==> config.mk <==
export PLATFORM = asap7
export DESIGN_NAME = usb_spectrum_link
export DESIGN_NICKNAME = d
export VERILOG_FILES = /design/src/rtl/usb_spectrum_link.sv
export SDC_FILE = /design/constraint.sdc
export NUM_CORES = 1
export LEC_CHECK = 0
export BUFFER_PORTS_ARGS = -buffer_cell BUFx2_ASAP7_75t_R
export CELL_PAD_IN_SITES_DETAIL_PLACEMENT = 0
export CELL_PAD_IN_SITES_GLOBAL_PLACEMENT = 2
export CORE_UTILIZATION = 35
export CORNER = TC
export DETAILED_ROUTE_END_ITERATION = 8
export PLACE_DENSITY_LB_ADDON = 0.1
export SETUP_SLACK_MARGIN = 10.0
export SYNTH_ARGS = -nofsm -noshare
export SYNTH_HDL_FRONTEND = slang
export SYNTH_SLANG_ARGS = --single-unit
==> constraint.sdc <==
# times in ps, capacitances in fF
create_clock -name clk_i -period 360 [get_ports clk_i]
set_clock_uncertainty 15 [all_clocks]
set_input_delay 18 -clock clk_i [delete_from_list [all_inputs] [get_ports clk_i]]
set_output_delay 18 -clock clk_i [all_outputs]
set_load 5 [all_outputs]
==> src/rtl/usb_spectrum_link.sv <==
// Host command decoder and histogram dump streamer for the ISP1362 USB bridge.
// Define USB_CKSUM_EN to append a 16-bit sum of all dumped words to every dump.
`timescale 1ns/1ps
module usb_spectrum_link #(
  parameter int N_CH = 1024,
  parameter int AW   = 10,
  parameter int DW   = 32
) (
  input  logic          clk_i,
  input  logic          rst_n,
  input  logic [15:0]   rd_data_i,
  input  logic          rd_wait_i,
  output logic          rd_en_o,
  output logic [15:0]   wr_data_o,
  input  logic          wr_wait_i,
  output logic          wr_en_o,
  output logic [AW-1:0] ch_addr_o,
  input  logic [DW-1:0] ch_data_i,
  output logic          cmd_start_o,
  output logic          cmd_pause_o,
  output logic          cmd_clear_o,
  output logic          busy_o,
  output logic [15:0]   last_cmd_o,
  output logic [8:0]    led_o
);

  localparam int WPC = DW / 16;
  localparam int WIW = (WPC > 1) ? $clog2(WPC) : 1;
  localparam logic [WIW-1:0] LASTW  = WIW'(WPC - 1);
  localparam logic [AW-1:0]  LASTCH = AW'(N_CH - 1);

  localparam logic [15:0] CMD_FETCH = 16'hFFFF;
  localparam logic [15:0] CMD_START = 16'hFFEE;
  localparam logic [15:0] CMD_PAUSE = 16'hFFDD;
  localparam logic [15:0] CMD_CLEAR = 16'hFFCC;
  localparam logic [15:0] CMD_ABORT = 16'hFFBB;

  localparam logic [1:0] RIDLE = 2'd0;
  localparam logic [1:0] RCAP  = 2'd1;
  localparam logic [1:0] RDEC  = 2'd2;

  localparam logic [2:0] WIDLE = 3'd0;
  localparam logic [2:0] WADDR = 3'd1;
  localparam logic [2:0] WRAM  = 3'd2;
  localparam logic [2:0] WSEND = 3'd3;
  localparam logic [2:0] WGAP  = 3'd4;
`ifdef USB_CKSUM_EN
  localparam logic [2:0] WSUM  = 3'd5;
  localparam logic [2:0] WSGAP = 3'd6;
`endif

  logic [1:0]     rState_q, rState_d;
  logic [15:0]    lastCmd_q, lastCmd_d;
  logic [8:0]     led_q, led_d;
  logic           start_q, start_d;
  logic           pause_q, pause_d;
  logic           clear_q, clear_d;
  logic           rdArm_q;
  logic           fetchHit, abortHit;

  logic [2:0]     wState_q, wState_d;
  logic [AW-1:0]  chIdx_q, chIdx_d;
  logic [WIW-1:0] wordIdx_q, wordIdx_d;
  logic [DW-1:0]  shift_q, shift_d;
`ifdef USB_CKSUM_EN
  logic [15:0]    sum_q, sum_d;
`endif

  // Read side: strobe the FIFO, capture the word a cycle later, then decode it.
  always_comb begin
    rState_d  = rState_q;
    lastCmd_d = lastCmd_q;
    led_d     = led_q;
    start_d   = 1'b0;
    pause_d   = 1'b0;
    clear_d   = 1'b0;
    case (rState_q)
      RIDLE: if (rdArm_q && !rd_wait_i) rState_d = RCAP;
      RCAP: begin
        lastCmd_d = rd_data_i;
        rState_d  = RDEC;
      end
      RDEC: begin
        rState_d = RIDLE;
        case (lastCmd_q)
          CMD_FETCH: led_d = 9'h002;
          CMD_START: begin start_d = 1'b1; led_d = 9'h004; end
          CMD_PAUSE: begin pause_d = 1'b1; led_d = 9'h008; end
          CMD_CLEAR: begin clear_d = 1'b1; led_d = 9'h010; end
          CMD_ABORT: led_d = 9'h020;
          default: ;
        endcase
      end
      default: rState_d = RIDLE;
    endcase
  end

  assign fetchHit = (rState_q == RDEC) && (lastCmd_q == CMD_FETCH);
  assign abortHit = (rState_q == RDEC) && (lastCmd_q == CMD_ABORT);

  // Write side: one RAM read per channel, then its words go out low half first with a gap after each.
  always_comb begin
    wState_d  = wState_q;
    chIdx_d   = chIdx_q;
    wordIdx_d = wordIdx_q;
    shift_d   = shift_q;
`ifdef USB_CKSUM_EN
    sum_d     = sum_q;
`endif
    if (abortHit) begin
      wState_d  = WIDLE;
      chIdx_d   = '0;
      wordIdx_d = '0;
    end else begin
      case (wState_q)
        WIDLE: if (fetchHit) begin
          wState_d  = WADDR;
          chIdx_d   = '0;
          wordIdx_d = '0;
`ifdef USB_CKSUM_EN
          sum_d     = '0;
`endif
        end
        WADDR: wState_d = WRAM;
        WRAM: begin
          shift_d  = ch_data_i;
          wState_d = WSEND;
        end
        WSEND: if (!wr_wait_i) begin
          shift_d  = shift_q >> 16;
`ifdef USB_CKSUM_EN
          sum_d    = sum_q + shift_q[15:0];
`endif
          wState_d = WGAP;
        end
        WGAP: begin
          if (wordIdx_q == LASTW) begin
            wordIdx_d = '0;
            if (chIdx_q == LASTCH) begin
`ifdef USB_CKSUM_EN
              wState_d = WSUM;
`else
              wState_d = WIDLE;
`endif
            end else begin
              chIdx_d  = chIdx_q + 1'b1;
              wState_d = WADDR;
            end
          end else begin
            wordIdx_d = wordIdx_q + 1'b1;
            wState_d  = WSEND;
          end
        end
`ifdef USB_CKSUM_EN
        WSUM:  if (!wr_wait_i) wState_d = WSGAP;
        WSGAP: wState_d = WIDLE;
`endif
        default: wState_d = WIDLE;
      endcase
    end
  end

  // rdArm_q keeps rd_en low while reset is held and for the first cycle after release.
  always_ff @(posedge clk_i or negedge rst_n) begin
    if (!rst_n) begin
      rState_q  <= RIDLE;
      lastCmd_q <= '0;
      led_q     <= '0;
      start_q   <= 1'b0;
      pause_q   <= 1'b0;
      clear_q   <= 1'b0;
      rdArm_q   <= 1'b0;
      wState_q  <= WIDLE;
      chIdx_q   <= '0;
      wordIdx_q <= '0;
      shift_q   <= '0;
`ifdef USB_CKSUM_EN
      sum_q     <= '0;
`endif
    end else begin
      rState_q  <= rState_d;
      lastCmd_q <= lastCmd_d;
      led_q     <= led_d;
      start_q   <= start_d;
      pause_q   <= pause_d;
      clear_q   <= clear_d;
      rdArm_q   <= 1'b1;
      wState_q  <= wState_d;
      chIdx_q   <= chIdx_d;
      wordIdx_q <= wordIdx_d;
      shift_q   <= shift_d;
`ifdef USB_CKSUM_EN
      sum_q     <= sum_d;
`endif
    end
  end

  assign rd_en_o     = rdArm_q && (rState_q == RIDLE) && !rd_wait_i;
  assign ch_addr_o   = chIdx_q;
  assign busy_o      = (wState_q != WIDLE);
  assign cmd_start_o = start_q;
  assign cmd_pause_o = pause_q;
  assign cmd_clear_o = clear_q;
  assign last_cmd_o  = lastCmd_q;
  assign led_o       = led_q;
`ifdef USB_CKSUM_EN
  assign wr_en_o     = ((wState_q == WSEND) || (wState_q == WSUM)) && !wr_wait_i;
  assign wr_data_o   = (wState_q == WSUM) ? sum_q : shift_q[15:0];
`else
  assign wr_en_o     = (wState_q == WSEND) && !wr_wait_i;
  assign wr_data_o   = shift_q[15:0];
`endif

endmodule
## Word level (Yosys, flattened, before mapping)

Index checks and enable logic that the tools add are counted.

| word-level totals | value |
|---|---|
| output and inout bits | 57 |
| flip-flop bits (word level) | 77 |
| word-level logic and storage cells | 77 |
| input bits | 52 |

| cells by class | value |
|---|---|
| mux-type cells | 26 |
| add/subtract/negate cells | 2 |
| bitwise operators | 1 |
| equal/unequal tests | 18 |
| reduce and logical (&&, ||, !) cells | 19 |

Operator list:

| kind | count |
|---|---|
| $eq A16 B16 Y1 const B | 5 |
| $pmux W32 S2 | 1 |
| $pmux W9 S5 | 1 |
| $mux W10 | 4 |
| $mux W32 | 1 |
| $pmux W10 S2 | 1 |
| $pmux W3 S5 | 1 |
| $mux W3 | 4 |
| $ne A3 B3 Y1 const B | 4 |
| $add A10 B1 Y10 const B | 1 |
| $eq A10 B10 Y1 const B | 1 |
| $mux W1 | 10 |
| $eq A3 B2 Y1 const B | 2 |
| $logic_and A1 B1 Y1 | 6 |
| $reduce_and A2 Y1 | 3 |
| $reduce_bool A3 Y1 | 2 |
| $reduce_bool A5 Y1 | 1 |
| $ne A2 B2 Y1 const B | 2 |
| $pmux W2 S2 | 1 |
| $reduce_and A4 Y1 | 1 |
| $eq A3 B1 Y1 const B | 1 |
| $eq A3 B3 Y1 const B | 1 |
| $logic_not A3 Y1 | 1 |
| $reduce_and A3 Y1 | 1 |
| other kinds (9) | 10 |

## Depth between registers and ports, before layout

Gate-level depths: netlist (run 1).

| depth | value |
|---|---|
| word-level depth | 5 |
| gate-level depth with buffers | 8 |
| gate-level depth less buffers | 5 |

## Worst setup path after synthesis (run 1)

Ideal clock, no wire load.

| path | value |
|---|---|
| path kind | reg2reg |
| start | reg lastCmd_q[6], in the netlist last_cmd_o[6] |
| end | reg chIdx_q[5], in the netlist ch_addr_o[5] |
| path slack | 52.2 ps |
| cell stages (with the launch flop) | 7 |
| data required time | 336.4 ps |
| path buffers | 1 |
| clock period less this slack | 307.8 ps |
| library setup time | 8.6 ps |
| arrival time | 284.2 ps |
| cells stage by stage | DFFASRHQNx1 > OR4x1 > OR3x1 > OR4x1 > BUFx6f > OA211x2 > AO21x2 |

| between the ends | value |
|---|---|
| cells in the longest elaborated chain, start to end | 4 |
| elaborated cells between the ends (all ways) | 10 |
| those cells by class | eq/ne: 5; mux: 1; reduce/logical: 4 |

Ends and longest elaborated chain:

| what | RTL line | source |
|---|---|---|
| start: declaration | 53 | `logic [15:0] lastCmd_q, lastCmd_d;` |
| start signal: assignment | 182 | `lastCmd_q <= lastCmd_d;` |
| $eq A16 B16 Y1 (on tied branches) | 99, 98 |  |
| $logic_and A1 B1 Y1 (on tied branches) | 99, 98 |  |
| $ne A3 B3 Y1 (no source line) / $reduce_bool A3 Y1 (equally long branches) | n/a |  |
| $reduce_and A4 Y1 (no source line) | n/a |  |
| end signal: assignment | 189 | `chIdx_q <= chIdx_d;` |
| end: declaration | 62 | `logic [AW-1:0] chIdx_q, chIdx_d;` |

Several ways; a longest one is shown, not always the timed one.
A chain may end at the register's enable or synchronous reset.

## Worst setup path in the final report (run 1)

| path | value |
|---|---|
| start | reg lastCmd_q[4], in the netlist last_cmd_o[4] |
| end | reg shift_q[29] |

| between the ends | value |
|---|---|
| cells in the longest elaborated chain, start to end | 4 |

Ends and longest elaborated chain:

| what | RTL line | source |
|---|---|---|
| $eq A16 B16 Y1 | 99 | `assign abortHit = (rState_q == RDEC) && (lastCmd_q == CMD_ABORT);` |
| $logic_and A1 B1 Y1 | 99 |  |
| $not A1 Y1 (no source line) | n/a |  |
| $reduce_and A3 Y1 (no source line) | n/a |  |
| end signal: assignment | 191 | `shift_q <= shift_d;` |
| end: declaration | 64 | `logic [DW-1:0] shift_q, shift_d;` |

Every way passes these cells.

==> results of run 1 <==
==> cells by family (layout without fill, tap and decap cells) <==
| group | after synthesis | count (layout) |
|---|---|---|
| DFF | 73 | 73 |
| AOI/OAI and AO/OA | 103 | 103 |
| and+or+nand+nor | 115 | 115 |
| other | 2 | 78 |
| buffers and inverters | 122 | 352 |
==> layer usage <==
layer	global-route usage, %	wire (um)	vias to the layer above
M3	14.6	586	212
M6	0	0	0
M2	15.7	502	2463
M1	-	-	1859
M7	0	0	-
M4	2.33	93	71
M5	2.95	57	0
==> cell usage in the layout, fill, tap and decap left out, types with 6 or more instances in the layout <==
cell type / instances
BUFx2_ASAP7_75t_R: 244
INVx1_ASAP7_75t_R: 81
TIEHIx1_ASAP7_75t_R: 74
DFFASRHQNx1_ASAP7_75t_R: 73
NAND2x1_ASAP7_75t_R: 36
OA21x2_ASAP7_75t_R: 34
AO21x1_ASAP7_75t_R: 23
NOR2x1_ASAP7_75t_R: 17
OR3x1_ASAP7_75t_R: 15
OR4x1_ASAP7_75t_R: 11
BUFx3_ASAP7_75t_R: 11
OR2x2_ASAP7_75t_R: 10
AO22x2_ASAP7_75t_R: 10
BUFx4_ASAP7_75t_R: 9
OAI21x1_ASAP7_75t_R: 8
OA211x2_ASAP7_75t_R: 8
AND3x1_ASAP7_75t_R: 7
AND2x2_ASAP7_75t_R: 7
AND4x1_ASAP7_75t_R: 6
AO22x1_ASAP7_75t_R: 6
==> stage by stage <==
stage | hold slack, ps | total power [mW] | worst slack, ps | std cells
2_1_floorplan | -18.2 | 0.461 | 52.2 | 491
3_3_place_gp | 26.4 | 0.509 | 31.5 | 660
3_5_place_dp | 26.6 | 0.509 | 26.8 | 660
4_1_cts | 4.24 | 0.719 | 16.8 | 812
5_1_grt | 1.81 | 0.742 | 10.2 | 813
6_report | 6.20 | 0.713 | 21.4 | 813
==> worst paths after layout <==
| check | start | to | slack [ps] |
|---|---|---|---|
| max reg2reg | last_cmd_o[4] | shift_q[29] | 21 |
| min in group asynchronous | rst_n | wState_q[1] | 7 |
| max | last_cmd_o[4] | shift_q[29] | 21 |
| min | wr_wait_i | wState_q[2] | 6 |
| max in group asynchronous | rst_n | last_cmd_o[15] | 259 |
| min reg2reg | led_o[4] | led_o[4] | 41 |
==> cell type report <==
type | instances | share of cell area [%]
timing repair buffer | 254 | 23.6
clock buffer | 15 | 2.02
multi-input combinational | 218 | 27.6
sequential | 73 | 34.6
inverter | 82 | 4.50
clock inverter | 1 | 0.109
tie | 78 | 4.26
tap | 92 | 3.35
==> what timing repair did <==
action | in CTS | in global routing
resized for setup | 0 | 1
setup buffers | 0 | 1
setup endpoints to repair | 0 | 2
hold buffers | 136 | 0
endpoints found under the hold margin | 86 | 0
==> worst reg2reg max path, stage delays in order (launching register included) <==
cell and delay (ps):
DFFASRHQNx1_ASAP7_75t_R 63, OR4x1_ASAP7_75t_R 51, OR3x1_ASAP7_75t_R 41, OR3x2_ASAP7_75t_R 58, AND3x4_ASAP7_75t_R 53, AO22x2_ASAP7_75t_R 33, BUFx2_ASAP7_75t_R 19
==> power breakdown <==
| part | leakage (nW) | total [mW] | internal [mW] | switching, mW |
|---|---|---|---|---|
| clock network | 2.06 | 0.162 | 0.0801 | 0.0819 |
| logic | 51.0 | 0.271 | 0.137 | 0.134 |
| registers | 11.8 | 0.281 | 0.247 | 0.0331 |
==> flip-flops by register name, indices dropped and copies added (netlist names) <==
name,flops
led_o,5
wState_q,3
rState_q,2
cmd_start_o,1
wordIdx_q,1
shift_q,32
cmd_clear_o,1
last_cmd_o,16
rdArm_q,1
ch_addr_o,10
cmd_pause_o,1
==> results.ini, run 1 <==
[min_path]
hold_crit_class=in2reg
timing.hold.worst_path_depth=5

[synthesis]
synth.avg_cell_area_sq_um=0.136
synth_most_common_cell=INVx1_ASAP7_75t_R
syn_inst_count=415
synth-xor-area-share_pct=0
main_combinational_cell_family_by_area_after_synthesis=compound AO/OA/AOI/OAI gates
synthFlopType=DFFASRHQNx1_ASAP7_75t_R
synth_cell_type_count=34
synth.largest_area_cell=DFFASRHQNx1_ASAP7_75t_R
ys_async_sr_fraction_pct=100
synth_compound_area_share_pct=20.3
synth-adder-area-share_pct=0
synthTopCellsByArea=DFFASRHQNx1_ASAP7_75t_R 49%, INVx1_ASAP7_75t_R 6.3%, OA21x2_ASAP7_75t_R 6.2%
ys_seq_elements=73
synth-seq-area-share_pct=49.1
synth_simple_gate_area_share_pct=18.6
netlist_top_cells_count=81 x INVx1_ASAP7_75t_R, 73 x DFFASRHQNx1_ASAP7_75t_R, 36 x BUFx2_ASAP7_75t_R, 36 x NAND2x1_ASAP7_75t_R, 34 x OA21x2_ASAP7_75t_R
yosys_warnings=1
netlist_area_sq_um=56.4
post-synth-top-area-fraction_pct=49.1

[place]
detailed_place_hpwl_um=863
gp_congestion=0.530
numPortBuffers=104
dpl_cell_area_sq_um=68.2

[pwr]
power.ir.vdd_worst_uv=2200
power.density_cell_area_nw_per_um2=8910
p_leak_nw=64.9

[clocking]
cts-root-buf=BUFx4_ASAP7_75t_R
cts_max_path_buffers=2
cts.sinks=73
cts-buffers-inserted=9
ctsHtreeMaxLevel=3
clk_pin_slew_worst_paths_ps=23
clk_latency_ps=63
cts_tree=built

[sta]
min_period_ps=339
grt_setup_unrepaired=no
finalSetupViolations=0
fin_tns_setup_ps=0
timing_max_transition_violations_final=0
timing_hold_violations_final=0
fmaxAchievable_ghz=2.95
slew_headroom_pct=51.3
period_share_pct=94.1
tightest_slew_ps=156

[worst_setup_path]
cp_data_required_time_ps=403
cp_slowest_cell=DFFASRHQNx1_ASAP7_75t_R
crit_type=reg2reg
cp_max_fo=16
cp.depth=6
worstSetupEndpointType=flop
reg2regPathDepth=6
worstPathCellList=OR4x1 -> OR3x1 -> OR3x2 -> AND3x4 -> AO22x2 -> BUFx2
startpoint_type=flop
critical-path-top-delay-family=simple AND/OR/NAND/NOR gates
timing.critical_path.slowest_cell_delay_ps=63
critical_path_data_arrival_time_ps=381
path_buf_inv=1

[layout]
n_fill_cell=878
finish.utilization_pct=51.0
synthToLayoutAreaGrowth_pct=41.9
layout.cell_area.non_filler_sq_um=80.0
area_taken_by_multi_input_logic_gates_sq_um=22.1
sequential_cell_area_sq_um=27.7
fin_nets=768
post_route_cells_drive_above_1_share_pct=48.3
insertedDiodeCount=0

[global_routing]
first_global_vias=4603
gr-total-overflow=0
grt_start_max_net_pins=49
global_route_wire_length_before_repair_mm=2.02
grtUsageTotal_pct=7.25

[die]
dieWidth_um=14.7
row_count=46
starting_density_of_the_core_pct=35.9
fp.coreArea_sq_um=157
dieArea_sq_um=216
ioPinCount=109
fp.dieH_um=14.7

[detailed_routing]
drt_first_pass_iters=3
number_of_remaining_drc_errors=0
drtAntennaViolNets=0
vias_cell=5.66
route.detailed.wl_per_inst_um=1.53
num_vias=4605
route.final.wire_length_mm=1.24
initial_drt_markers=74

[status]
status=completed

[run]
maxCapViolations=0

No activity file was read; power rests on OpenSTA's default activity.
==> inputs of run 2 (changes only) <==
--- a/config.mk
+++ b/config.mk
@@ -5,12 +5,12 @@
 export SDC_FILE = /design/constraint.sdc
 export NUM_CORES = 1
 export LEC_CHECK = 0
-export BUFFER_PORTS_ARGS = -buffer_cell BUFx2_ASAP7_75t_R
 export CELL_PAD_IN_SITES_DETAIL_PLACEMENT = 0
 export CELL_PAD_IN_SITES_GLOBAL_PLACEMENT = 2
-export CORE_UTILIZATION = 35
+export CORE_UTILIZATION = 40
 export CORNER = TC
 export DETAILED_ROUTE_END_ITERATION = 8
+export DONT_BUFFER_PORTS = 1
 export PLACE_DENSITY_LB_ADDON = 0.1
 export SETUP_SLACK_MARGIN = 10.0
 export SYNTH_ARGS = -nofsm -noshare
==> run 2 against run 1 <==
Effect of this change:
- critical path depth did not move
- non-clock buffer count fell by 51
- flip-flop and latch count is the same
- worst hold slack got worse by 1.3 ps
- critical path type unchanged
- fmax fell by 0.70%
- via count fell by 2.2%
- die area shrank 11%
- routed wire length is 1.5% lower
- highest routed layer unchanged
- core utilization up 4.6 points
- register-to-register slack worse by 2 ps
- clock power rose by 6%
==> results.ini, run 2 (same netlist as run 1, synthesis figures left out) <==
[status]
status=completed

[die]
dieArea_sq_um=193
row_count=43
fp.dieH_um=13.9
dieWidth_um=13.9
ioPinCount=109
starting_density_of_the_core_pct=41.1
fp.coreArea_sq_um=137

[pwr]
p_leak_nw=60.0
power.density_cell_area_nw_per_um2=9100
power.ir.vdd_worst_uv=3990
total_design_power_mw=0.695

[layout]
insertedDiodeCount=0
post_route_cells_drive_above_1_share_pct=44.3
area_taken_by_multi_input_logic_gates_sq_um=22.0
final_common_cell=BUFx2_ASAP7_75t_R
n_fill_cell=769
max_flop_register=shift_q
sequential_cell_area_sq_um=27.7
finish.utilization_pct=55.6
layout.cell_area.non_filler_sq_um=76.3
finalNonFillerCells=756
fin_nets=717
largest_reg_flops=32
synthToLayoutAreaGrowth_pct=35.3
layout.cells.most_common_list=187 x BUFx2_ASAP7_75t_R, 81 x INVx1_ASAP7_75t_R, 74 x TIEHIx1_ASAP7_75t_R

[sta]
tightest_slew_ps=140
min_period_ps=341
finalSetupViolations=0
period_share_pct=94.7
fin_tns_setup_ps=0
grt_setup_unrepaired=no
timing_max_transition_violations_final=0
slew_headroom_pct=56.3
fmaxAchievable_ghz=2.93
timing_hold_violations_final=0

[place]
gp_congestion=0.517
detailed_place_hpwl_um=778
dpl.cell_count=552
numPortBuffers=0
dpl_cell_area_sq_um=60.6

[min_path]
timing.hold.worst_path_depth=5
hold_path_startpoint=wr_wait_i
min_delay_worst_endpoint=wState_q[2]
hold_crit_class=in2reg

[worst_setup_path]
reg2regPathDepth=6
timing.reg2reg.setup_slack_ps=19
worstSetupEndpointType=flop
worst_setup_path_startpoint=last_cmd_o[5]
rr_startpoint=last_cmd_o[5]
path_buf_inv=1
worstPathCellList=OR4x1 -> OR3x1 -> OR3x2 -> AND3x2 -> AO22x2 -> BUFx2
cp_data_required_time_ps=405
cp_slowest_cell=DFFASRHQNx1_ASAP7_75t_R
crit_type=reg2reg
critical-path-top-delay-family=simple AND/OR/NAND/NOR gates
startpoint_type=flop
critical_path_data_arrival_time_ps=386
timing.critical_path.slowest_cell_delay_ps=63
cp_max_fo=16
crit-reg2reg-capture=shift_q[26]

[detailed_routing]
wl_m2_um=474
wl_m3_um=586
vias_cell=5.96
route.detailed.wl_per_inst_um=1.62
number_of_remaining_drc_errors=0
num_vias=4503
route.final.wire_length_mm=1.22
routed-wl-m4_um=90
drtAntennaViolNets=0
drt_first_pass_iters=4
initial_drt_markers=104

[global_routing]
gr-total-overflow=0
globalRoutem3Util_pct=14.1
groute.layer.m2.usage_pct=16.4
grt_start_max_net_pins=74
grtUsageTotal_pct=7.44
first_global_vias=3950
busiest_layer=M2
gr_layer_usage_m4_pct=2.61
global_route_wire_length_before_repair_mm=1.82

[clocking]
clk_pin_slew_worst_paths_ps=24
cts-root-buf=BUFx4_ASAP7_75t_R
cts_max_path_buffers=2
cts.sinks=73
post_cts_setup_repair_buffer_count=0
ctsHtreeMaxLevel=3
cts_tree=built
cts-buffers-inserted=9
clk_latency_ps=65

[run]
maxCapViolations=0

## run 2: changes by cell type in the layout (fill, tap and decap cells not counted), sizes merged
cell | previous run | this run
BUF | 269 | 216
INV | 83 | 85
## run 2: area by class of cell
class	instances	area share, %
repair buffers	203	20.1
well taps	86	3.28
tie cells	78	4.47
flip-flops and latches	73	36.2
clock inverters	3	0.325
clock buffers	13	2.06
multi-input cells	218	28.8
inverters	82	4.72
## run 2: repair_timing
action,4_1_cts,5_1_grt
hold buffers,114,74
pin swaps,0,0
endpoints found under the setup margin,1,1
hold endpoints to repair,125,35
gates cloned,0,0
## run 2: power breakdown
| part | leakage (nW) | switching (mW) | internal, mW | total (mW) |
|---|---|---|---|---|
| registers | 11.8 | 0.0334 | 0.247 | 0.281 |
| logic | 45.9 | 0.128 | 0.115 | 0.243 |
| clock network | 2.28 | 0.0877 | 0.0837 | 0.171 |
| total | 60.0 | 0.249 | 0.446 | 0.695 |
## run 2: how the worst max path moves through the flow
stage | endpoint | slack (ps) | cells after the start
after CTS | wr_en_o | 12 | 6
after floorplan | ch_addr_o[5] | 52 | 6
after global placement | ch_addr_o[3] | 31 | 5
after global routing | shift_q[26] | 10 | 6
final | shift_q[26] | 19 | 6
after detailed placement | ch_addr_o[3] | 27 | 5
## run 2: worst min-delay path, stage by stage
cell	delay, ps
BUFx2_ASAP7_75t_R	13
BUFx2_ASAP7_75t_R	19
INVx1_ASAP7_75t_R	9
AND2x2_ASAP7_75t_R	21
AND2x2_ASAP7_75t_R	20
## run 2: routing by layer
layer | vias to the layer above | part of all wire [%]
M7 | - | 0
M6 | 0 | 0
M5 | 0 | 5.7
M4 | 71 | 7.4
M3 | 220 | 48
M2 | 2455 | 39
M1 | 1757 | -
## run 2: metrics by stage
| stage | setup WS, ps | hold WS, ps |
|---|---|---|
| after floorplan | 52.2 | -18.2 |
| after global placement | 30.7 | -16.6 |
| after detailed placement | 26.6 | -16.6 |
| after CTS | 11.9 | -46.5 |
| after global routing | 9.80 | 1.30 |
| final | 19.0 | 4.94 |
==> inputs of run 3 (changes only) <==
--- a/config.mk
+++ b/config.mk
@@ -7,8 +7,9 @@
 export LEC_CHECK = 0
 export CELL_PAD_IN_SITES_DETAIL_PLACEMENT = 0
 export CELL_PAD_IN_SITES_GLOBAL_PLACEMENT = 2
-export CORE_UTILIZATION = 40
+export CORE_UTILIZATION = 41
 export CORNER = TC
+export CTS_BUF_LIST = BUFx8_ASAP7_75t_R
 export DETAILED_ROUTE_END_ITERATION = 8
 export DONT_BUFFER_PORTS = 1
 export PLACE_DENSITY_LB_ADDON = 0.1
--- a/constraint.sdc
+++ b/constraint.sdc
@@ -3,4 +3,4 @@
 set_clock_uncertainty 15 [all_clocks]
 set_input_delay 18 -clock clk_i [delete_from_list [all_inputs] [get_ports clk_i]]
 set_output_delay 18 -clock clk_i [all_outputs]
-set_load 5 [all_outputs]
+set_load 10 [all_outputs]
==> run 3 against run 2 <==
Effect of this change:
- routed wire length decreased by 2.5%
- core utilization is 1.1 points lower
- register-to-register slack barely moved
- final area fell by 3.3%
- final cell count decreased by 5.7%
- critical path depth stayed put
- clock power is 21% higher
==> results.ini, run 3 (same netlist as run 1, synthesis figures left out) <==
[sta]
min_period_ps=340
slew_headroom_pct=56.6
fmaxAchievable_ghz=2.94
finalSetupViolations=0
period_share_pct=94.3
hold_ws_ps=2.56
timing_hold_violations_final=0
fin_tns_setup_ps=0
grt_setup_unrepaired=no
tightest_slew_ps=139
timing_max_transition_violations_final=0

[detailed_routing]
number_of_remaining_drc_errors=0
route.detailed.wl_per_inst_um=1.67
drt_first_pass_iters=3
drtAntennaViolNets=0
initial_drt_markers=61
vias_cell=6.17
route.final.wire_length_mm=1.19
num_vias=4400

[worst_setup_path]
worstSetupEndpointType=flop
cp_slowest_cell=DFFASRHQNx1_ASAP7_75t_R
critical_path_data_arrival_time_ps=373
startpoint_type=flop
cp_data_required_time_ps=393
worstPathCellList=OR4x1 -> OR3x1 -> OR3x2 -> AND3x2 -> AO22x2 -> BUFx2
critical-path-top-delay-family=simple AND/OR/NAND/NOR gates
timing.critical_path.slowest_cell_delay_ps=60
cp_max_fo=16
timing.reg2reg.setup_slack_ps=20
path_buf_inv=1
crit_type=reg2reg

[pwr]
power.share.clock_pct=27.1
p_leak_nw=57.3
p_int_mw=0.462
switching_part_of_the_total_power_pct=39.7
power.density_cell_area_nw_per_um2=10400
power.ir.vdd_worst_uv=4440
pwr-share-comb_pct=36.2
power.net_switching_mw=0.304
share_seq_of_total_power_pct=36.8

[clocking]
cts_tree=built
cts_max_path_buffers=2
cts-root-buf=BUFx8_ASAP7_75t_R
clk_pin_slew_worst_paths_ps=16
clk_latency_ps=54
cts-buffers-inserted=9
ctsHtreeMaxLevel=3
cts.sinks=73

[layout]
synthToLayoutAreaGrowth_pct=30.9
fin_nets=674
largest_reg_flops=32
final_common_cell=BUFx2_ASAP7_75t_R
layout.cells.most_common_list=138 x BUFx2_ASAP7_75t_R, 81 x INVx1_ASAP7_75t_R, 74 x TIEHIx1_ASAP7_75t_R
finalNonFillerCells=713
insertedDiodeCount=0
max_flop_register=shift_q
post_route_cells_drive_above_1_share_pct=40.5

[global_routing]
grt_start_max_net_pins=74
grtUsageTotal_pct=7.66
global_route_wire_length_before_repair_mm=1.87
first_global_vias=4077
gr-total-overflow=0

[die]
dieWidth_um=13.7
fp.dieH_um=13.7
fp.coreArea_sq_um=135
ioPinCount=109
row_count=43
starting_density_of_the_core_pct=41.7
dieArea_sq_um=188

[place]
numPortBuffers=0
dpl.cell_count=555
detailed_place_hpwl_um=783
gp_congestion=0.535

[status]
status=completed

[min_path]
hold_crit_class=in2reg

[run]
maxCapViolations=0

-- run 3: worst reg2reg max path, stage by stage, from the launching register on --
cell and delay [ps]:
DFFASRHQNx1_ASAP7_75t_R 60, OR4x1_ASAP7_75t_R 51, OR3x1_ASAP7_75t_R 41, OR3x2_ASAP7_75t_R 58, AND3x2_ASAP7_75t_R 50, AO22x2_ASAP7_75t_R 39, BUFx2_ASAP7_75t_R 19
-- run 3: layout make-up --
class,instances,area [sq um]
tie cells,78,3.41
flip-flops and latches,73,27.7
well taps,86,2.51
repair buffers,160,12.3
fillers,762,61.6
clock inverters,4,0.306
inverters,82,3.60
clock buffers,12,2.10
multi-input cells,218,22.0
-- run 3: power groups by stage --
stage / logic (mW) / registers [mW] / clock network [mW]
floorplan: 0.232 / 0.289 / 0
detailed placement: 0.235 / 0.286 / 0
finish: 0.277 / 0.282 / 0.207
global placement: 0.236 / 0.286 / 0
global route: 0.288 / 0.285 / 0.220
CTS: 0.273 / 0.282 / 0.212
-- run 3: timing repair --
action	CTS	global route
setup buffers	0	2
hold buffers	116	24
setup endpoints to repair	1	1
endpoints found under the hold margin	125	20
-- run 3: per-layer routing --
layer	global-route usage (%)	vias up	wire length, um	part of all wire, %
M1	-	1671	-	-
M4	2.58	78	89	7.5
M6	0	0	0	0
M3	14.3	209	547	46
M7	0	-	0	0
M2	16.8	2442	475	40
M5	4.24	0	78	6.5
-- run 3: path summary, 6_finish.rpt --
check / start / cells after the start / end
max: last_cmd_o[4] / 6 / shift_q[23]
min: rd_data_i[4] / 4 / last_cmd_o[4]
max reg2reg: last_cmd_o[4] / 6 / shift_q[23]
min reg2reg: led_o[1] / 1 / led_o[1]
max in group asynchronous: rst_n / 4 / ch_addr_o[9]
min in group asynchronous: rst_n / 4 / shift_q[8]
-- run 3: through the flow --
stage,worst slack (ps),power (mW),utilization (%),instance area (sq um)
global route,10.4,0.793,54.5,73.8
floorplan,52.0,0.520,-,59.7
finish,20.4,0.766,54.5,73.8
global placement,31.0,0.522,44.9,60.8
detailed placement,27.2,0.522,44.9,60.8
CTS,13.0,0.767,53.1,71.9
